**config.mk**
```make
export PLATFORM = asap7
export DESIGN_NAME = microsequencer
export DESIGN_NICKNAME = d
export VERILOG_FILES = /design/src/rtl/microseq_pkg.sv /design/src/rtl/microstore_ram.sv /design/src/rtl/microsequencer.sv
export SDC_FILE = /design/constraint.sdc
export NUM_CORES = 2
export LEC_CHECK = 0
export BUFFER_PORTS_ARGS = -buffer_cell BUFx2_ASAP7_75t_R
export CAP_MARGIN = 20
export CELL_PAD_IN_SITES_DETAIL_PLACEMENT = 0
export CELL_PAD_IN_SITES_GLOBAL_PLACEMENT = 2
export CORE_AREA = 1 1 73.4 80.8
export CORNER = BC
export DETAILED_ROUTE_END_ITERATION = 10
export DIE_AREA = 0 0 74.4 81.8
export HOLD_SLACK_MARGIN = 6.0
export PLACE_DENSITY_LB_ADDON = 0.25
export SETUP_SLACK_MARGIN = 50.0
export SYNTH_ARGS = -nofsm -noshare
export SYNTH_HDL_FRONTEND = slang
export SYNTH_SLANG_ARGS = --single-unit
```
**constraint.sdc**
```tcl
# times in ps, capacitances in fF
create_clock -name Clk -period 420 [get_ports Clk]
set_input_delay 105 -clock Clk [delete_from_list [all_inputs] [get_ports Clk]]
set_output_delay 105 -clock Clk [all_outputs]
set_load 0.5 [all_outputs]
```
**src/rtl/microseq_pkg.sv**
```systemverilog
// Shared definitions for the microsequencer: next-address codes, field positions
// and condition-source indices.
package microseq_pkg;

    typedef enum logic [2:0] {
        NS_ENC  = 3'd0,
        NS_INC  = 3'd1,
        NS_JMP  = 3'd2,
        NS_CJMP = 3'd3,
        NS_CENC = 3'd4,
        NS_CALL = 3'd5,
        NS_RET  = 3'd6,
        NS_WAIT = 3'd7
    } nsel_e;

    localparam int unsigned N_W    = 3;
    localparam int unsigned S_W    = 2;
    localparam int unsigned COND_W = 4;

    localparam int unsigned COND_MOC  = 0;
    localparam int unsigned COND_EVAL = 1;
    localparam int unsigned COND_IR   = 2;
    localparam int unsigned COND_ZERO = 3;

    function automatic int unsigned n_msb(input int unsigned word_w);
        return word_w - 1;
    endfunction

    function automatic int unsigned inv_pos(input int unsigned word_w);
        return word_w - 4;
    endfunction

    function automatic int unsigned s_msb(input int unsigned word_w);
        return word_w - 5;
    endfunction

    function automatic int unsigned ctl_msb(input int unsigned word_w);
        return word_w - 7;
    endfunction

    function automatic int unsigned ctl_lsb(input int unsigned addr_w);
        return addr_w;
    endfunction

endpackage

```
**src/rtl/microstore_ram.sv**
```systemverilog
// Writable microstore: synchronous write port, combinational read port.
module microstore_ram #(
    parameter int unsigned ADDR_W = 6,
    parameter int unsigned WORD_W = 32
) (
    input  logic              Clk,
    input  logic              we,
    input  logic [ADDR_W-1:0] waddr,
    input  logic [WORD_W-1:0] wdata,
    input  logic [ADDR_W-1:0] raddr,
    output logic [WORD_W-1:0] rdata_c
);

    localparam int unsigned DEPTH = 2 ** ADDR_W;

    logic [WORD_W-1:0] mem [DEPTH];

    always_ff @(posedge Clk) begin
        if (we) mem[waddr] <= wdata;
    end

    assign rdata_c = mem[raddr];

endmodule

```
**src/rtl/microsequencer.sv**
```systemverilog
// Microprogrammed control sequencer: microstore, control register, 8-way
// next-address selector with condition test and a return-address stack.
module microsequencer
    import microseq_pkg::*;
#(
    parameter int unsigned ADDR_W      = 6,
    parameter int unsigned WORD_W      = 32,
    parameter int unsigned STACK_DEPTH = 4,
    parameter int unsigned RESET_ADDR  = 0
) (
    input  logic              Clk,
    input  logic              Reset,
    input  logic [ADDR_W-1:0] Encoder,
    input  logic [COND_W-1:0] Cond,
    input  logic              Stall,
    input  logic              ProgWe,
    input  logic [ADDR_W-1:0] ProgAddr,
    input  logic [WORD_W-1:0] ProgData,
    output logic [WORD_W-1:0] CtrlOut,
    output logic [ADDR_W-1:0] UPC,
    output logic              StackErr
);

    localparam int unsigned SP_W   = $clog2(STACK_DEPTH + 1);
    localparam int unsigned IDX_W  = (STACK_DEPTH > 1) ? $clog2(STACK_DEPTH) : 1;
    localparam int unsigned N_MSB  = n_msb(WORD_W);
    localparam int unsigned INV_B  = inv_pos(WORD_W);
    localparam int unsigned S_MSB  = s_msb(WORD_W);
    localparam logic [ADDR_W-1:0] RST_A = ADDR_W'(RESET_ADDR);

    nsel_e             nsel;
    logic              inv;
    logic [S_W-1:0]    sel;
    logic [ADDR_W-1:0] target;
    logic [ADDR_W-1:0] upc_inc;
    logic [ADDR_W-1:0] next_upc;
    logic [ADDR_W-1:0] fetch_addr;
    logic [ADDR_W-1:0] stack_top;
    logic [WORD_W-1:0] rd_data;
    logic              cond_c;
    logic              push;
    logic              pop;
    logic              full;
    logic              empty;
    logic [SP_W-1:0]   sp;
    logic [ADDR_W-1:0] stack_mem [STACK_DEPTH];

    microstore_ram #(
        .ADDR_W (ADDR_W),
        .WORD_W (WORD_W)
    ) u_store (
        .Clk     (Clk),
        .we      (ProgWe),
        .waddr   (ProgAddr),
        .wdata   (ProgData),
        .raddr   (fetch_addr),
        .rdata_c (rd_data)
    );

    assign nsel      = nsel_e'(CtrlOut[N_MSB -: N_W]);
    assign inv       = CtrlOut[INV_B];
    assign sel       = CtrlOut[S_MSB -: S_W];
    assign target    = CtrlOut[ADDR_W-1:0];
    assign cond_c    = Cond[sel] ^ inv;
    assign upc_inc   = UPC + ADDR_W'(1);
    assign empty     = (sp == '0);
    assign full      = (sp == SP_W'(STACK_DEPTH));
    assign stack_top = stack_mem[empty ? IDX_W'(0) : IDX_W'(sp - SP_W'(1))];

    // Next-address selection and stack requests.
    always_comb begin
        next_upc = upc_inc;
        push     = 1'b0;
        pop      = 1'b0;
        case (nsel)
            NS_ENC:  next_upc = Encoder;
            NS_INC:  next_upc = upc_inc;
            NS_JMP:  next_upc = target;
            NS_CJMP: if (cond_c) next_upc = target;
            NS_CENC: if (cond_c) next_upc = Encoder;
            NS_CALL: begin
                next_upc = target;
                push     = 1'b1;
            end
            NS_RET: begin
                pop      = 1'b1;
                next_upc = empty ? RST_A : stack_top;
            end
            NS_WAIT: if (!cond_c) next_upc = UPC;
            default: next_upc = upc_inc;
        endcase
        fetch_addr = Reset ? RST_A : next_upc;
    end

    // Sequencer state: microaddress, control register, stack pointer, error flag.
    always_ff @(posedge Clk) begin
        if (Reset) begin
            UPC      <= RST_A;
            CtrlOut  <= rd_data;
            sp       <= '0;
            StackErr <= 1'b0;
        end else if (!Stall) begin
            UPC     <= next_upc;
            CtrlOut <= rd_data;
            if (push) begin
                if (full) StackErr <= 1'b1;
                else      sp       <= sp + SP_W'(1);
            end
            if (pop) begin
                if (empty) StackErr <= 1'b1;
                else       sp       <= sp - SP_W'(1);
            end
        end
    end

    // Return-address storage; a push on a full stack is dropped.
    always_ff @(posedge Clk) begin
        if (!Reset && !Stall && push && !full) stack_mem[IDX_W'(sp)] <= upc_inc;
    end

endmodule

```
### Yosys cells after proc, flatten, opt, wreduce, memory -nomap -nowiden

Memory sizes are Yosys's and may differ from the RTL's.
Cells that the tools add are included.

| word-level totals | value |
|---|---|
| flip-flop bits (word level) | 42 |
| memory bits (writable) | 2072 |
| bits of input ports | 52 |
| output and inout port bits | 39 |
| logic and storage cells | 54 |
| memories | 2 |

Memories:

| name | words | width | rd ports | clocked after Yosys merged registers in | wr ports | line | source |
|---|---|---|---|---|---|---|---|
| u_store.mem | 64 | 32 | 1 | 0 | 1 | microstore_ram.sv:16 | `logic [WORD_W-1:0] mem [DEPTH];` |
| stack_mem | 4 | 6 | 1 | 0 | 1 | microsequencer.sv:46 | `logic [ADDR_W-1:0] stack_mem [STACK_DEPTH];` |

| operators by class | value |
|---|---|
| add/sub/neg operators | 3 |
| magnitude comparators | 1 |
| equality and inequality tests | 9 |
| multiplexer cells | 25 |
| bitwise logic cells | 1 |
| reductions and logical operators | 9 |

Operator list:

| kind | count |
|---|---|
| $mux 32 | 2 |
| $pmux 6 s7 | 1 |
| $mux 6 | 5 |
| $eq 3x3->1 const B | 5 |
| $mux 3 | 4 |
| $mux 1 | 11 |
| $add 6x1->6 const B | 1 |
| $eq 3x2->1 const B | 2 |
| $logic_not 3->1 | 2 |
| $add 3x1->3 const B | 1 |
| $eq 3x1->1 const B | 1 |
| $logic_and 1x1->1 | 3 |
| $logic_not 1->1 | 3 |
| $lt 2x3->1 const B | 1 |
| $sub 3x1->3 const B | 1 |
| $bmux 1 s2 | 1 |
| $mux 2 | 1 |
| $ne 2x2->1 const B | 1 |
| $reduce_or 2->1 | 1 |
| $xor 1x1->1 | 1 |

### Depth between registers and ports, before layout

An unclocked memory read counts as a cell.

| logic depth | value |
|---|---|
| depth after elaboration | 9 |
| depth in mapped cells | 18 |

### Hierarchy

From an unflattened synthesis, not the netlist that was laid out.

| second synthesis, totals | value |
|---|---|
| cells, all modules | 11126 |
| area total of the unflattened synthesis | 1410.236 um^2 |

Modules (own cells, without submodules):

| module | instances | cells each | area each (um^2) | sequential area each (um^2) |
|---|---|---|---|---|
| microstore_ram | 1 | 10683 | 1355.488 | 597.197 |
| microsequencer | 1 | 443 | 54.748 | 19.246 |

### Worst setup path before layout

Ideal clock, no wire load.

| path | value |
|---|---|
| path type | input -> register |
| start | in Cond[0] |
| end | reg CtrlOut[23] |
| arrival | 405.4 ps |
| required time | 404.7 ps |
| setup slack | -0.7 ps |
| stages | 17 |
| path buffers | 5 |
| cells stage by stage | AND2x2 AO21x1 BUFx6f OR3x1 BUFx6f AND5x1 OR5x1 OA21x2 BUFx6f BUFx12f BUFx2 AND3x1 OR5x1 AOI21x1 OA21x2 OA21x2 AO221x2 |

| between the ends | value |
|---|---|
| word-level cells in the longest chain between the ends | 9 |

RTL lines:

| what | line | source |
|---|---|---|
| start: declaration | microsequencer.sv:14 | `input logic [COND_W-1:0] Cond,` |
| $bmux 1 s2 * | microsequencer.sv:64 | `assign cond_c = Cond[sel] ^ inv;` |
| $mux 1 (not written as such) * | microsequencer.sv:64 |  |
| $xor 1x1->1 * | microsequencer.sv:64 |  |
| $mux 6, on equally long branches | microsequencer.sv:79, microsequencer.sv:80, microsequencer.sv:89 |  |
| $pmux 6 s7 * | microsequencer.sv:75 | `case (nsel)` |
| $mux 6 * | microsequencer.sv:92 | `fetch_addr = Reset ? RST_A : next_upc;` |
| $mem_v2 64x32 * | n/a |  |
| $mux 32 | microsequencer.sv:102 | `end else if (!Stall) begin` |
| $mux 32 * | microsequencer.sv:97 | `if (Reset) begin` |
| end signal: assignment | microsequencer.sv:99 | `CtrlOut <= rd_data;` |
| end signal: assignment | microsequencer.sv:104 | `CtrlOut <= rd_data;` |
| end: declaration | microsequencer.sv:19 | `output logic [WORD_W-1:0] CtrlOut,` |

Every way passes the cells marked *; elsewhere a longest branch is shown, timed or not. The select of a mux whose other input is x is not followed.
A chain may end at the register's enable or synchronous reset.

### Worst setup path after layout

| path | value |
|---|---|
| start | reg CtrlOut[27] |
| end | reg CtrlOut[23] |

| between the ends | value |
|---|---|
| word-level cells in the longest chain between the ends | 9 |

RTL lines:

| what | line |
|---|---|
| $bmux 1 s2 * | microsequencer.sv:64 |
| $mux 1 (not written as such) * | microsequencer.sv:64 |
| $xor 1x1->1 * | microsequencer.sv:64 |
| $mux 6, on equally long branches | microsequencer.sv:79, microsequencer.sv:80, microsequencer.sv:89 |
| $pmux 6 s7 * | microsequencer.sv:75 |
| $mux 6 * | microsequencer.sv:92 |
| $mem_v2 64x32 * | n/a |
| $mux 32 | microsequencer.sv:102 |
| $mux 32 * | microsequencer.sv:97 |

Marked as above.

==> results.cfg <==
[global_routing]
grt_pass1_wl_um = 68980
overflow = 0
grt_pass1_vias = 89639
gr-usage-all-layers_pct = 9.709
grt_max_degree = 51

[floorplanning]
die_width_um = 74.40
dieHeight_um = 81.80
start_util_pct = 24.89
ios = 91
rows = 295
core_um2 = 5763
dieArea_um2 = 6086

[setup_path]
max_stage_delay_ps = 53
path_max_fanout = 39
path_cells = BUFx3 > INVx3 > BUFx6f > AO211x2 > OAI21x1 > OR5x1 > AND5x1 > AO21x2 > BUFx6f > BUFx6f > BUFx12f > AND3x1 > OR5x1 > AOI21x1 > OA21x2 > OA21x2 > AO221x2
worstSetupStartpointType = register
cpMostUsedCell = BUFx6f
path_class = register to register
crit_arrival_ps = 559
critPathCaptureType = register
cp.required_ps = 513
critPathSlowestCell = DFFHQNx2

[yosys]
yosys_warnings = 1
synth_cells = 11039
synth-main-ff-cell = DFFHQNx1
ys_top_cells_by_area = DFFHQNx1 43%, AO21x1 16%, NOR2x1 13%
synth.top_cell.area_share_pct = 42.96
seq_area_frac_synth_pct = 42.96
syn_area_um2 = 1435
syn_nets = 11091
async_flop_share_pct = 0
synth_area_leader_cell = DFFHQNx1
avgSynthCellArea_um2 = 0.1300
ys_ff_latch = 2114
synthDistinctLibCells = 46

[sta]
period_share_pct = 111.1
max-slew-margin-rel_pct = 15.42
fin_crit_ps = 466.5
rsz0062_at_grt = true
hold_viol = 0
fmax_ghz = 2.144
setup_tns_ps = -1140
hold_ws_ps = 37.39
worst_pin_slew_ps = 270.7
setup_viol = 32
worst_slack_ps = -46.47
finClkSkew_ps = 15.76
maxSlewViolCount = 0

[drt]
first_iter_violations = 2320
drtAntennaViolNets = 0
drc_errors = 0
wire_per_inst_um = 4.269
vias = 106054
wirelength_um = 51560
viasPerCell = 8.779
dr.pass1.iters = 4

[clocking]
cts_sinks = 2114
cts_root_buf = BUFx16f
clockBufferDepth = 4
cts_buffers = 119
h-tree-depth = 3
cts_tree = done
worstSkewPairLatency_ps = 111
clk_pin_slew_ps = 15

[final_layout]
multiInputGateArea_um2 = 723.3
final_net_count = 11155
regArea_um2 = 616.5
area_growth_pct = 9.274
fillers = 24595
layout-drive-gt1-share_pct = 21.41
antenna_cells = 0

[status]
violations = negative setup slack
outcome = finished, violations left

[placement]
dp_hpwl_um = 36200
io_buffers = 90
gp_congestion = 0.5835

[power_and_ir_drop]
p_leak_nw = 997.4
peakVddDrop_mv = 7.822
powerDensity_nw_per_um2 = 26380

[worst_hold_path]
hold_path.class = register to register

[job]
maxCapViolations = 0
## synth_stat cells (6+ instances only)
library cell	n
NOR2x1	2094
AO221x1	46
AOI21x1	69
OA211x2	125
BUFx3	81
AO22x1	87
AOI221x1	12
OR4x1	13
AO221x2	11
OA21x2	526
BUFx2	1109
OA31x2	8
XNOR2x2	7
AND2x2	209
AO222x2	6
OR3x1	138
DFFHQNx1	2114
BUFx4f	12
AOI22x1	21
AOI211x1	232
AND3x1	1054
AO21x1	2611
OR5x1	115
AND4x1	18
NAND2x1	66
BUFx6f	23
OAI21x1	47
AO32x1	44
INVx1	62
OR2x2	44
## per-layer routing
metal	vias up	GRT usage, %	wire (um)
M7	-	0	0
M1	38236	-	-
M5	0	1.045	755
M3	5264	20.22	25150
M4	352	2.170	3757
M6	0	0	0
M2	62202	23.48	21900
## worst max-delay path: cells and delay by family, from the launching register on
kind                   cells  cell delay, ps
AND/OR/NAND/NOR            4             116
AO/OA/AOI/OAI              7             146
flip-flops                 1              53
buffers and inverters      6              90
## where the power goes
group          internal [mW]  switching [mW]  total (mW)
Sequential              10.3            1.20        11.5
Clock                   4.60            2.96        7.56
Combinational           10.9            11.4        22.3
## final cells by class
cell class	instances	share of cell area [%]
multi-input cells	7628	46.13
inverters	64	0.1841
clock buffers	189	4.110
clock inverters	22	0.1999
well taps	887	1.650
repair buffers	1176	8.403
flip-flops and latches	2114	39.32
## flip-flops by register name, indices dropped and copies added, names as in the netlist
signal / flops
CtrlOut: 32
StackErr: 1
UPC: 6
sp: 3
stack_mem: 24
u_store.mem: 2048
## stage by stage
step                setup WS, ps  utilization (%)  cell area [um^2]  std cells  power, mW
floorplan                  8.104                -              1436      11039      26.96
global placement          -111.4            25.72              1482      11787      32.95
detailed placement        -110.6            25.72              1482      11787      32.92
CTS                       -34.52            27.11              1562      12059      41.11
global route              -51.12            27.20              1568      12080      42.56
finish                    -46.47            27.20              1568      12080      41.36
## repair_timing
action | in CTS | in global routing
setup buffers | 48 | 16
gates cloned | 7 | 5
pin swaps | 67 | 66
setup endpoints to repair | 34 | 32
hold buffers | 6 | 0
endpoints found under the hold margin | 13 | 0
gates resized for setup | 123 | 62
## layout by cell type (no fill, tap or decap), types with 60 or more instances in the layout
| master | Yosys | routed |
|---|---|---|
| AOI211x1 | 232 | 232 |
| DFFHQNx1 | 2114 | 2111 |
| OA21x2 | 526 | 526 |
| BUFx2 | 1109 | 109 |
| AO21x1 | 2611 | 2601 |
| AND3x1 | 1054 | 1052 |
| INVx1 | 62 | 60 |
| AND2x2 | 209 | 208 |
| OA211x2 | 125 | 125 |
| NOR2x1 | 2094 | 2077 |
| OR5x1 | 115 | 115 |
| OR3x1 | 138 | 137 |
| BUFx6f | 23 | 347 |
| BUFx24 | 0 | 121 |
| AO22x1 | 87 | 81 |
| NAND2x1 | 66 | 63 |
| BUFx3 | 81 | 661 |
| AOI21x1 | 69 | 69 |
## cells by family (layout without fill, tap and decap cells)
group                     count (synthesis)  count (layout)  synth area share [%]
AOI/OAI and AO/OA                      3857            3857                 26.93
xor gates and xnor gates                  8               8               0.08942
buffers and inverters                  1297            1451                 6.764
DFF                                    2114            2114                 42.96
and+or+nand+nor                        3763            3763                 23.26
## path summary, 6_finish.rpt
| kind | end | startpoint | cells after the start | slack, ps |
|---|---|---|---|---|
| setup / recovery | CtrlOut[23] | CtrlOut[27] | 17 | -46 |
| hold / removal | StackErr | StackErr | 1 | 37 |
| setup reg to reg | CtrlOut[23] | CtrlOut[27] | 17 | -46 |
| hold reg to reg | StackErr | StackErr | 1 | 37 |
Note: power is estimated with default switching activity, not from simulation.
